### src/rtl/alu_serial_sequencer.sv
// Bit-serial sequencer driving one external 1-bit ALU slice, LSB first, with carry fed back each cycle.
// Optional build macro OVERFLOW_FLAG_EN adds the out_ovf port (signed overflow for ADD/SUB).
//
// state   | meaning
// IDLE    | ready for a command; in_ready=1
// RUN     | slice is driven one bit per cycle, WIDTH cycles
// DONE    | result/err held until out_ready
module alu_serial_sequencer #(
   parameter int WIDTH = 32,
   parameter int CNTW  = 6
) (
   input  logic             clk,
   input  logic             rst_n,
   input  logic             in_valid,
   output logic             in_ready,
   input  logic [WIDTH-1:0] in_a,
   input  logic [WIDTH-1:0] in_b,
   input  logic [2:0]       in_op,
   output logic             out_valid,
   input  logic             out_ready,
   output logic [WIDTH-1:0] out_result,
   output logic             out_err,
   output logic             slice_a,
   output logic             slice_b,
   output logic             slice_cin,
   output logic [2:0]       slice_cntrl,
   input  logic             slice_out,
   input  logic             slice_cout
`ifdef OVERFLOW_FLAG_EN
   ,
   output logic             out_ovf
`endif
);

   localparam logic [2:0] OP_ADD = 3'b000;
   localparam logic [2:0] OP_SUB = 3'b001;
   localparam logic [2:0] OP_XOR = 3'b010;
   localparam logic [2:0] OP_SLT = 3'b011;

   typedef enum logic [1:0] {
      ST_IDLE = 2'b00,
      ST_RUN  = 2'b01,
      ST_DONE = 2'b10
   } state_t;

   state_t           r_state;
   state_t           w_state_nxt;
   logic [WIDTH-1:0] r_a;
   logic [WIDTH-1:0] r_b;
   logic [WIDTH-1:0] r_result;
   logic [2:0]       r_op;
   logic [CNTW-1:0]  r_cnt;
   logic             r_carry;
   logic             r_err;
   logic             w_last;
   logic             w_ovf;
   logic             w_is_sub;
`ifdef OVERFLOW_FLAG_EN
   logic             r_ovf;
`endif

   assign w_last   = (r_cnt == CNTW'(WIDTH - 1));
   // On the MSB cycle r_carry is the carry into the MSB, so this is the signed overflow.
   assign w_ovf    = r_carry ^ slice_cout;
   assign w_is_sub = (in_op == OP_SUB) || (in_op == OP_SLT);

   always_ff @(posedge clk or negedge rst_n) begin
      if (!rst_n) begin
         r_state <= ST_IDLE;
      end else begin
         r_state <= w_state_nxt;
      end
   end

   always_comb begin
      w_state_nxt = r_state;
      in_ready    = 1'b0;
      out_valid   = 1'b0;
      slice_a     = 1'b0;
      slice_b     = 1'b0;
      slice_cin   = 1'b0;
      slice_cntrl = 3'b000;
      case (r_state)
         ST_IDLE: begin
            in_ready = 1'b1;
            if (in_valid) begin
               w_state_nxt = in_op[2] ? ST_DONE : ST_RUN;
            end
         end
         ST_RUN: begin
            slice_a     = r_a[0];
            slice_b     = r_b[0];
            slice_cin   = r_carry;
            slice_cntrl = (r_op == OP_SLT) ? OP_SUB : r_op;
            if (w_last) begin
               w_state_nxt = ST_DONE;
            end
         end
         ST_DONE: begin
            out_valid = 1'b1;
            if (out_ready) begin
               w_state_nxt = ST_IDLE;
            end
         end
         default: begin
            w_state_nxt = ST_IDLE;
         end
      endcase
   end

   always_ff @(posedge clk or negedge rst_n) begin
      if (!rst_n) begin
         r_a      <= '0;
         r_b      <= '0;
         r_result <= '0;
         r_op     <= OP_ADD;
         r_cnt    <= '0;
         r_carry  <= 1'b0;
         r_err    <= 1'b0;
`ifdef OVERFLOW_FLAG_EN
         r_ovf    <= 1'b0;
`endif
      end else begin
         case (r_state)
            ST_IDLE: begin
               if (in_valid) begin
                  r_a      <= in_a;
                  r_b      <= in_b;
                  r_op     <= in_op;
                  r_cnt    <= '0;
                  r_carry  <= w_is_sub;
                  r_result <= '0;
                  r_err    <= in_op[2];
`ifdef OVERFLOW_FLAG_EN
                  r_ovf    <= 1'b0;
`endif
               end
            end
            ST_RUN: begin
               r_a     <= r_a >> 1;
               r_b     <= r_b >> 1;
               r_carry <= slice_cout;
               r_cnt   <= r_cnt + CNTW'(1);
               if (w_last && (r_op == OP_SLT)) begin
                  // Less-than is the sign of the difference, corrected for overflow.
                  r_result <= {{(WIDTH-1){1'b0}}, slice_out ^ w_ovf};
               end else begin
                  r_result <= {slice_out, r_result[WIDTH-1:1]};
               end
`ifdef OVERFLOW_FLAG_EN
               if (w_last) begin
                  r_ovf <= ((r_op == OP_ADD) || (r_op == OP_SUB)) && w_ovf;
               end
`endif
            end
            default: begin
            end
         endcase
      end
   end

   assign out_result = r_result;
   assign out_err    = r_err;
`ifdef OVERFLOW_FLAG_EN
   assign out_ovf    = r_ovf;
`endif

endmodule

### config.mk
export PLATFORM = asap7
export DESIGN_NAME = alu_serial_sequencer
export DESIGN_NICKNAME = d
export VERILOG_FILES = /design/src/rtl/alu_serial_sequencer.sv
export SDC_FILE = /design/constraint.sdc
export NUM_CORES = 1
export LEC_CHECK = 0
export BUFFER_PORTS_ARGS = -buffer_cell BUFx2_ASAP7_75t_R
export CAP_MARGIN = 10
export CELL_PAD_IN_SITES_DETAIL_PLACEMENT = 0
export CELL_PAD_IN_SITES_GLOBAL_PLACEMENT = 1
export CORE_MARGIN = 3
export CORE_UTILIZATION = 45
export CORNER = BC
export CTS_CLUSTER_DIAMETER = 10
export CTS_CLUSTER_SIZE = 40
export DETAILED_ROUTE_END_ITERATION = 8
export PLACE_DENSITY_LB_ADDON = 0.1
export RECOVER_POWER = 50
export SETUP_SLACK_MARGIN = 40.0
export SLEW_MARGIN = 20
export SYNTH_ARGS = -nofsm -noshare
export SYNTH_HDL_FRONTEND = slang
export SYNTH_SLANG_ARGS = --single-unit
### constraint.sdc
# times in ps, capacitances in fF
create_clock -name clk -period 185 [get_ports clk]
set_input_delay 27.75 -clock clk [delete_from_list [all_inputs] [get_ports clk]]
set_output_delay 27.75 -clock clk [all_outputs]
set_load 2 [all_outputs]
==> impl_metrics.py, run 1 <==
metrics = {
    "status": {
        "status": "finished with violations",
        "violations": "negative setup slack",
    },
    "drt": {
        "routed-via-count": 6597,
        "wl_mm": 2.19,
        "vias_per_cell": 6.72,
        "drt_iter0_markers": 194,
        "final_antenna_net_count": 0,
        "routedWlPerCell_um": 2.23,
        "drcViolationCount": 0,
        "dr.pass1.iters": 3,
    },
    "critical_path": {
        "cp.required_ps": 222,
        "critPathBufInv": 6,
        "worstSetupPathType": "register to register",
        "crit_slowest_cell": "DFFASRHQNx1",
        "regToRegEndpoint": "r_b[18]$_DFFE_PN0P_",
        "cp-end-kind": "register",
        "reg2reg_depth": 9,
        "crit_path_start_kind": "register",
        "crit-reg2reg-launch": "r_state[0]$_DFFE_PN0P_",
        "slowest_delay_ps": 46,
        "crit_chain": "BUFx3 > INVx6 > BUFx3 > BUFx6f > OA21x2 > BUFx6f > BUFx12f > OA211x2 > AOI21x1",
        "cpLargestDelayFamily": "buffers and inverters",
        "critical_path.max_fanout": 12,
        "worstPathArrival_ps": 244,
        "rrSetupSlack_ps": -22,
    },
    "timing": {
        "fin_ws_ps": -22.5,
        "finalClockSkew_ps": 3.84,
        "setup_violations": 104,
        "finalCriticalPeriod_ps": 207,
        "worst_slew_pin_slew_ps": 319,
        "fmax_mhz": 4820,
        "rsz0062_at_grt": "true",
        "drv_slew": 0,
        "max_slew_margin_pct": 0.211,
        "fin_tns_setup_ps": -1562,
        "post-route-period-util_pct": 112,
        "hold_ws_ps": 1.85,
        "hold_violations": 0,
    },
    "placed_design": {
        "place_hpwl_mm": 1.39,
        "gp_congestion": 0.552,
        "numPortBuffers": 113,
    },
    "final_layout": {
        "fin_util_pct": 65.8,
        "area_delta_synth_final_pct": 41.5,
        "nets": 954,
        "antenna_cells": 0,
        "fill_cells": 907,
        "drive_above_1_share_pct": 42.7,
    },
    "yosys": {
        "syn_area_um2": 80.0,
        "synthCells": 539,
        "yosys_warnings": 1,
        "synth_cell_types": 26,
        "synth_seq_cells": 108,
        "synth_ff_type": "DFFASRHQNx1",
        "synth_area_per_cell_um2": 0.148,
        "ys_seq_area_share_pct": 51.2,
        "synth_top_area_share_pct": 51.2,
        "async_flop_share_pct": 100,
        "yosys.cell_count.top_type": "DFFASRHQNx1",
        "netlist_top_cells_area": "DFFASRHQNx1 (51%), OA211x2 (9.3%), AOI21x1 (9.0%)",
        "synthTopCellsByCount": "DFFASRHQNx1 (108), INVx1 (104), OA211x2 (64), OR3x1 (63), AOI21x1 (62)",
        "synth_top_cell_by_area": "DFFASRHQNx1",
    },
    "worst_hold_path": {
        "hold_depth": 4,
        "hold_path_end": "r_b[27]$_DFFE_PN0P_",
        "hp-class": "input port to register",
        "min-delay-start": "in_b[27]",
    },
    "power_and_ir_drop": {
        "irDropWorstVdd_v": 0.0137,
        "p_leak_uw": 0.0613,
        "p_per_area_nw_per_um2": 43100,
    },
    "floorplan": {
        "dieArea_um2": 374,
        "num_rows": 48,
        "die_w_um": 19.3,
        "start_util_pct": 46.5,
        "die_h_um": 19.3,
        "core-area_um2": 172,
        "io_pins": 114,
    },
    "clocking": {
        "clk_pin_slew_ps": 23,
        "htree_levels": 3,
        "clock_path_buffers": 2,
        "clock_latency_ps": 51,
        "cts_tree": "built",
        "cts.sinks": 108,
        "clockRootBuffer": "BUFx4",
        "cts_buffers": 9,
    },
    "grt": {
        "grt_pass1_vias": 6101,
        "overflow": 0,
        "grt_max_degree": 84,
        "grt_first_pass_wirelength_mm": 3.29,
        "grt_use_total_pct": 6.89,
    },
    "job": {
        "max_cap_violations": 0,
    },
}
-- state kept, by name, indices dropped and copies added, names as in the netlist --
| name | cells |
|---|---|
| out_result | 32 |
| r_a | 32 |
| r_b | 32 |
| r_carry | 1 |
| r_cnt | 6 |
| r_op | 3 |
| r_state | 2 |
-- worst reg2reg max path: cells and delay by family, from the launching register on --
family | cells | stage delay, ps
DFF | 1 | 46
buffers and inverters | 6 | 83
AOI/OAI and AO/OA | 3 | 66
-- placed cells by master (no fill, tap or decap), drive strengths merged --
| master | netlist | layout |
|---|---|---|
| NAND2 | 3 | 3 |
| AO21 | 12 | 12 |
| NOR3 | 1 | 1 |
| AO32 | 3 | 3 |
| AND3 | 7 | 7 |
| OA21 | 7 | 7 |
| XNOR2 | 2 | 2 |
| XOR2 | 1 | 1 |
| AND2 | 4 | 4 |
| AOI21 | 62 | 62 |
| OR3 | 63 | 63 |
| BUF | 46 | 281 |
| INV | 105 | 110 |
| OR5 | 1 | 1 |
| OR4 | 4 | 4 |
| OA211 | 64 | 64 |
| DFFASRHQN | 108 | 108 |
| OAI22 | 31 | 31 |
| OAI21 | 4 | 4 |
| NOR2 | 10 | 10 |
| TIEHI | 1 | 108 |
-- per-layer routing --
metal  part of all wire, %  track usage, %  wire length (µm)
M2                      35            14.7               764
M6                       0               0                 0
M7                       0               0                 0
M4                      12            2.90               264
M5                     4.8            2.18               104
M3                      48            13.8              1050
-- kinds of logic after synthesis --
| kind of cell | Yosys count | share of synthesized area (%) |
|---|---|---|
| AND/OR/NAND/NOR | 93 | 10.4 |
| flip-flops | 108 | 51.2 |
| AO/OA/AOI/OAI | 183 | 27.2 |
| XOR/XNOR | 3 | 0.601 |
| other | 1 | 0.0547 |
| buffers and inverters | 151 | 10.5 |
-- per-stage QoR --
step,setup slack (ps),instances,instance area (µm²),total power (µW)
floorplan,17.8,646,86.0,3440
global placement,4.95,840,95.6,3630
detailed placement,2.36,840,95.6,3660
CTS,-18.3,958,111,4760
global route,-25.0,982,113,5030
finish,-22.5,982,113,4870
-- area by class of cell --
type | count | area (µm²) | area share (%)
flip-flops and latches | 108 | 40.9 | 36.2
multi-input cells | 279 | 31.4 | 27.7
repair buffers | 270 | 27.1 | 23.9
tie cells | 108 | 4.72 | 4.17
inverters | 105 | 4.71 | 4.16
well taps | 96 | 2.80 | 2.47
clock buffers | 11 | 1.17 | 1.03
clock inverters | 5 | 0.423 | 0.374
-- how the worst max path moves through the flow --
stage / startpoint / end / slack (ps) / cells after the start
global route: r_state[0]$_DFFE_PN0P_ / r_b[17]$_DFFE_PN0P_ / -25 / 9
floorplan: r_cnt[4]$_DFFE_PN0P_ / out_result[0]$_DFFE_PN0P_ / 18 / 4
detailed placement: r_state[0]$_DFFE_PN0P_ / out_result[29]$_DFFE_PN0P_ / 2 / 5
CTS: r_state[0]$_DFFE_PN0P_ / slice_cntrl[1] / -18 / 5
finish: r_state[0]$_DFFE_PN0P_ / r_b[18]$_DFFE_PN0P_ / -22 / 9
global placement: r_state[0]$_DFFE_PN0P_ / r_cnt[2]$_DFFE_PN0P_ / 5 / 4
-- where the power goes --
part	internal (µW)	switching [µW]	leakage [µW]
Clock	166	304	0.00119
Sequential	1280	273	0.0122
Combinational	1560	1300	0.0478
-- timing repair --
item / in CTS / in global routing
setup endpoints to repair: 148 / 149
hold buffers: 23 / 11
cloned: 14 / 3
gates resized for setup: 134 / 16
pin swaps: 23 / 17
setup buffers: 65 / 10
hold endpoints to repair: 51 / 11
Power figures use the tool's default switching activity.
==> run 2, diff against run 1 <==
--- a/config.mk
+++ b/config.mk
@@ -5,12 +5,13 @@
 export SDC_FILE = /design/constraint.sdc
 export NUM_CORES = 1
 export LEC_CHECK = 0
+export ABC_AREA = 1
 export BUFFER_PORTS_ARGS = -buffer_cell BUFx2_ASAP7_75t_R
 export CAP_MARGIN = 10
 export CELL_PAD_IN_SITES_DETAIL_PLACEMENT = 0
 export CELL_PAD_IN_SITES_GLOBAL_PLACEMENT = 1
 export CORE_MARGIN = 3
-export CORE_UTILIZATION = 45
+export CORE_UTILIZATION = 46
 export CORNER = BC
 export CTS_CLUSTER_DIAMETER = 10
 export CTS_CLUSTER_SIZE = 40
==> run 2 against run 1 <==
  * The flow still finishes with violations (negative setup slack)
  * Clock power is 4% higher
  * Maximum frequency is 0.92% higher
  * Via count is 5.3% higher
  * Critical endpoint is now slice_a
  * Sequential cell count stayed put
  * Non-clock buffer count is 56 higher
  * Critical path type is now register to primary output
==> impl_metrics.py, run 2 <==
metrics = {
    "drt": {
        "routedWlPerCell_um": 2.11,
        "drcViolationCount": 0,
        "drt_iter0_markers": 117,
        "routed-via-count": 6948,
        "wl_mm": 2.28,
        "final_antenna_net_count": 0,
        "vias_per_cell": 6.44,
        "dr.pass1.iters": 4,
    },
    "clocking": {
        "cts_tree": "built",
        "htree_levels": 3,
        "clock_path_buffers": 2,
        "cts_buffers": 9,
        "clockRootBuffer": "BUFx4",
        "clock_latency_ps": 50,
        "clk_pin_slew_ps": 23,
        "cts.sinks": 108,
    },
    "timing": {
        "fmax_mhz": 4860,
        "post-route-period-util_pct": 111,
        "finalCriticalPeriod_ps": 206,
        "max_slew_margin_pct": 64.7,
        "fin_ws_ps": -20.6,
        "setup_violations": 50,
        "drv_slew": 0,
        "fin_tns_setup_ps": -259,
        "rsz0062_at_grt": "true",
        "worst_slew_pin_slew_ps": 113,
        "hold_violations": 0,
        "finalClockSkew_ps": 3.42,
    },
    "grt": {
        "grt_pass1_vias": 6393,
        "grt_use_total_pct": 6.91,
        "grt_first_pass_wirelength_mm": 3.42,
        "overflow": 0,
        "grt_max_degree": 30,
    },
    "final_layout": {
        "nets": 1049,
        "multiInputGateArea_um2": 42.2,
        "fill_cells": 924,
        "register_area_um2": 40.9,
        "layout_common_cells": "BUFx2 (152), DFFASRHQNx1 (108), TIEHIx1 (108)",
        "drive_above_1_share_pct": 50.1,
        "antenna_cells": 0,
        "fin_cells": 1079,
        "final_common_cell": "BUFx2",
        "area_delta_synth_final_pct": 52.3,
    },
    "yosys": {
        "synth-xor-area-share_pct": 0.379,
        "synthAdderAreaFrac_pct": 0,
        "netlist_top_cells_area": "DFFASRHQNx1 (48%), AOI21x1 (9.0%), NOR2x1 (7.3%)",
        "synth_top_area_share_pct": 48.4,
        "yosys.cell_count.top_type": "DFFASRHQNx1",
        "synth_area_per_cell_um2": 0.148,
        "synth-compound-area-share_pct": 22.9,
        "ys_seq_area_share_pct": 48.4,
        "synth_comb_area_leader": "compound AO/OA/AOI/OAI gates",
        "async_flop_share_pct": 100,
        "synthSimpleGateAreaFrac_pct": 20.1,
        "synthCells": 571,
        "synth_cell_types": 29,
        "synth_ff_type": "DFFASRHQNx1",
        "syn_area_um2": 84.6,
        "synthTopCellsByCount": "DFFASRHQNx1 (108), NOR2x1 (71), AO21x1 (68), AOI21x1 (65), AND2x2 (64)",
        "synth_top_cell_by_area": "DFFASRHQNx1",
        "yosys_warnings": 1,
        "synth_seq_cells": 108,
    },
    "floorplan": {
        "start_util_pct": 47.4,
        "dieArea_um2": 383,
        "core-area_um2": 179,
        "num_rows": 49,
        "die_h_um": 19.6,
        "die_w_um": 19.6,
        "io_pins": 114,
    },
    "placed_design": {
        "numPortBuffers": 113,
        "placed_cells": 876,
        "pre_cts_slack_ps": 5.31,
        "place_hpwl_mm": 1.41,
        "gp_congestion": 0.539,
    },
    "power_and_ir_drop": {
        "p_per_area_nw_per_um2": 40400,
        "irDropWorstVdd_v": 0.0126,
        "p_leak_uw": 0.0783,
    },
    "critical_path": {
        "worstSetupPathType": "register to primary output",
        "worstPathArrival_ps": 178,
        "critical_path.max_fanout": 6,
        "cp.required_ps": 157,
        "crit_path_start_kind": "register",
        "cp-end-kind": "primary output",
    },
    "status": {
        "status": "finished with violations",
        "violations": "negative setup slack",
    },
    "job": {
        "max_cap_violations": 0,
    },
    "worst_hold_path": {
        "hp-class": "input port to register",
    },
}
run 2: cell families after synthesis:
group	after synthesis
other cells	1
simple gates	189
xor+xnor	2
flops	108
buf+inv	93
compound gates	178
run 2: critical path: stages, from the launching register on:
cell and delay, ps:
DFFASRHQNx1 50, INVx2 13, NOR2x2 13, BUFx6f 17, INVx8 8, NOR2x2 8
BUFx6f 14
run 2: final timing paths:
check	cells past startpoint	slack [ps]	from	end
worst max-delay path	6	-21	r_state[1]$_DFFE_PN0P_	slice_a
worst min-delay path	3	3	in_b[31]	r_b[31]$_DFFE_PN0P_
worst max register to register	9	-7	r_state[0]$_DFFE_PN0P_	r_a[22]$_DFFE_PN0P_
worst min register to register	1	39	r_cnt[5]$_DFFE_PN0P_	r_cnt[5]$_DFFE_PN0P_
max in group asynchronous	3	91	rst_n	r_b[15]$_DFFE_PN0P_
min in group asynchronous	2	4	rst_n	r_b[31]$_DFFE_PN0P_
run 2: per-stage QoR:
stage	area, µm²	util, %	power (µW)	hold WS (ps)
after global placement	99.9	55.9	3360	37.6
after floorplan	90.3	-	3200	10.8
after global routing	129	72.2	5360	-0.175
after CTS	124	69.4	4970	0.593
after detailed placement	99.9	55.9	3390	39.0
final	129	72.2	5200	3.24
run 2: routing by layer:
layer / global-route usage (%) / wire length [µm] / part of all wire (%)
M6: 0 / 0 / 0
M7: 0 / 0 / 0
M2: 14.3 / 808 / 35
M4: 2.80 / 239 / 10
M3: 13.9 / 1120 / 49
M5: 2.73 / 116 / 5.1
run 2: layout make-up:
class / instances / area share [%]
tap: 98 / 2.22
sequential: 108 / 31.8
timing repair buffer: 326 / 26.3
inverter: 51 / 2.01
multi-input combinational: 372 / 32.7
clock buffer: 11 / 0.984
clock inverter: 5 / 0.328
tie: 108 / 3.67
run 2: repair_timing:
item                       4_1_cts  5_1_grt
hold buffers                    74        1
hold endpoints to repair        94        1
setup endpoints to repair      147      149
cloned                          22        6
gates resized for setup        250       38
pin swaps                       36       16
setup buffers                   54       30
run 2: where the power goes:
part | total [µW] | internal (µW) | switching (µW)
clock | 488 | 183 | 305
sequential | 1450 | 1220 | 226
combinational | 3260 | 1810 | 1460
total | 5200 | 3210 | 1990
==> run 3, diff against run 2 <==
--- a/config.mk
+++ b/config.mk
@@ -11,13 +11,12 @@
 export CELL_PAD_IN_SITES_DETAIL_PLACEMENT = 0
 export CELL_PAD_IN_SITES_GLOBAL_PLACEMENT = 1
 export CORE_MARGIN = 3
-export CORE_UTILIZATION = 46
+export CORE_UTILIZATION = 35
 export CORNER = BC
 export CTS_CLUSTER_DIAMETER = 10
 export CTS_CLUSTER_SIZE = 40
 export DETAILED_ROUTE_END_ITERATION = 8
 export PLACE_DENSITY_LB_ADDON = 0.1
-export RECOVER_POWER = 50
 export SETUP_SLACK_MARGIN = 40.0
 export SLEW_MARGIN = 20
 export SYNTH_ARGS = -nofsm -noshare
==> run 3 against run 2 <==
  * The flow still finishes with violations (negative setup slack)
  * Cell count decreased by 1.6%
  * Clock power down 2%
  * Sequential share of layout area increased by 0.97 points
  * Die area is 21% higher
  * Count of clock-buffer cells in the layout unchanged
  * Maximum frequency increased by 1.6%
  * Clock skew up 0.74 ps
  * Non-clock buffer count fell by 30
  * Via count fell by 3.4%
  * Critical path type is now register to register
==> impl_metrics.py, run 3 (same netlist as run 2, synthesis figures left out) <==
metrics = {
    "status": {
        "status": "finished with violations",
        "violations": "negative setup slack",
    },
    "critical_path": {
        "critical_path.max_fanout": 8,
        "crit_chain": "BUFx6f > NOR2x2 > BUFx3 > BUFx6f > BUFx12f > BUFx12f > BUFx16f > NOR2x2 > AO21x1 > AOI21x1",
        "crit_start": "r_state[0]$_DFFE_PN0P_",
        "crit_path_start_kind": "register",
        "cpLargestDelayFamily": "buffers and inverters",
        "cp.required_ps": 223,
        "worstSetupPathType": "register to register",
        "crit_slowest_cell": "DFFASRHQNx1",
        "crit-reg2reg-launch": "r_state[0]$_DFFE_PN0P_",
        "slowest_delay_ps": 46,
        "cp-end-kind": "register",
        "critPathBufInv": 6,
        "worstPathArrival_ps": 240,
    },
    "timing": {
        "hold_ws_ps": 2.67,
        "setup_violations": 104,
        "max_slew_margin_pct": 81.0,
        "drv_slew": 0,
        "rsz0062_at_grt": "true",
        "finalClockSkew_ps": 4.16,
        "finalCriticalPeriod_ps": 202,
        "worst_slew_pin_slew_ps": 60.7,
        "fin_ws_ps": -17.4,
        "hold_violations": 0,
        "post-route-period-util_pct": 109,
        "fmax_mhz": 4940,
    },
    "placed_design": {
        "placed_area_um2": 99.3,
        "numPortBuffers": 113,
        "gp_congestion": 0.517,
        "place_hpwl_mm": 1.47,
    },
    "job": {
        "max_cap_violations": 0,
    },
    "floorplan": {
        "core-area_um2": 234,
        "die_h_um": 21.5,
        "dieArea_um2": 464,
        "start_util_pct": 36.1,
        "die_w_um": 21.5,
        "num_rows": 56,
        "io_pins": 114,
    },
    "drt": {
        "routedWlPerCell_um": 2.28,
        "routed-via-count": 6710,
        "routed-wl-m3_mm": 1.17,
        "final_antenna_net_count": 0,
        "drcViolationCount": 0,
        "dr.pass1.iters": 3,
        "wl_m2_um": 896,
        "vias_per_cell": 6.32,
        "m4_wirelength_um": 224,
        "drt_iter0_markers": 167,
        "wl_mm": 2.42,
    },
    "final_layout": {
        "final_area_um2": 125,
        "antenna_cells": 0,
        "layout_common_cells": "BUFx2 (151), DFFASRHQNx1 (108), TIEHIx1 (108)",
        "nets": 1018,
        "fin_util_pct": 53.4,
        "final_common_cell": "BUFx2",
        "drive_above_1_share_pct": 47.5,
        "area_delta_synth_final_pct": 47.8,
    },
    "grt": {
        "overflow": 0,
        "grt_max_degree": 38,
        "grt_pass1_vias": 6548,
        "grt_first_pass_wirelength_mm": 3.65,
        "grt_use_total_pct": 6.24,
    },
    "power_and_ir_drop": {
        "p_seq_share_pct": 28.5,
        "switching_share_pct": 38.7,
        "p_leak_uw": 0.0719,
        "p_int_uw": 3030,
        "p_clk_share_pct": 9.6,
        "p_comb_share_pct": 61.9,
        "p_per_area_nw_per_um2": 39600,
        "p_sw_uw": 1920,
        "irDropWorstVdd_v": 0.00979,
    },
    "clocking": {
        "htree_levels": 3,
        "cts_buffers": 9,
        "clockRootBuffer": "BUFx4",
        "cts_tree": "built",
        "clk_pin_slew_ps": 24,
        "clock_latency_ps": 51,
        "clock_path_buffers": 2,
        "cts.sinks": 108,
    },
    "worst_hold_path": {
        "hp-class": "input port to register",
        "min-delay-start": "in_b[31]",
    },
}
-- run 3: changes by cell type in the layout (fill, tap and decap cells not counted), moves of 5 or more --
cell / delta
BUFx3: -24
BUFx16f: +5
NOR2x2: +13
AND2x4: -42
AND2x2: +42
NOR2x1: -13
BUFx6f: -6
AO22x1: +21
AO22x2: -21
BUFx12f: -5
-- run 3: power by group through the flow --
stage               clock network, µW  registers (µW)  logic (µW)
CTS                               486            1410        2900
finish                            476            1410        3070
global route                      509            1430        3190
floorplan                           0            1410        1790
global placement                    0            1430        1900
detailed placement                  0            1430        1910
-- run 3: final timing paths --
| check | cells past startpoint | to | slack (ps) |
|---|---|---|---|
| min | 3 | r_b[31]$_DFFE_PN0P_ | 3 |
| max | 10 | r_a[25]$_DFFE_PN0P_ | -17 |
| max in group asynchronous | 3 | r_b[2]$_DFFE_PN0P_ | 153 |
| max reg2reg | 10 | r_a[25]$_DFFE_PN0P_ | -17 |
| min reg2reg | 1 | r_cnt[5]$_DFFE_PN0P_ | 38 |
| min in group asynchronous | 3 | out_result[3]$_DFFE_PN0P_ | 6 |
-- run 3: per-stage QoR --
stage / setup TNS, ps / total power, µW / instances / setup slack [ps]
floorplan: 0 / 3200 / 678 / 22.4
global placement: 0 / 3330 / 881 / 3.17
global route: -1809 / 5130 / 1062 / -24.8
CTS: -562 / 4800 / 1041 / -16.2
detailed placement: 0 / 3340 / 881 / 0.0927
finish: -1142 / 4950 / 1062 / -17.4
-- run 3: cell type report --
| class | instances | area (µm²) |
|---|---|---|
| sequential | 108 | 40.9 |
| tie | 108 | 4.72 |
| multi-input combinational | 371 | 40.2 |
| clock inverter | 5 | 0.437 |
| fill | 1221 | 109 |
| inverter | 51 | 2.55 |
| tap | 112 | 3.27 |
| timing repair buffer | 296 | 31.8 |
| clock buffer | 11 | 1.17 |
-- run 3: metal layers --
metal	vias to the layer above	share of wire (%)	global-route usage, %
M3	325	49	12.5
M5	0	5.1	2.15
M4	78	9.3	2.47
M6	0	0	0
M1	2524	-	-
M2	3783	37	13.3
M7	-	0	0
-- run 3: worst min-delay path, cell delays in order --
cell	delay, ps
BUFx2	11
BUFx2	12
AO32x1	16
-- run 3: what timing repair did --
action,CTS,global route
pin swaps,14,5
setup buffers,40,19
hold endpoints to repair,83,0
hold buffers,72,0
gates cloned,32,2
endpoints found under the setup margin,149,149
resized for setup,173,35
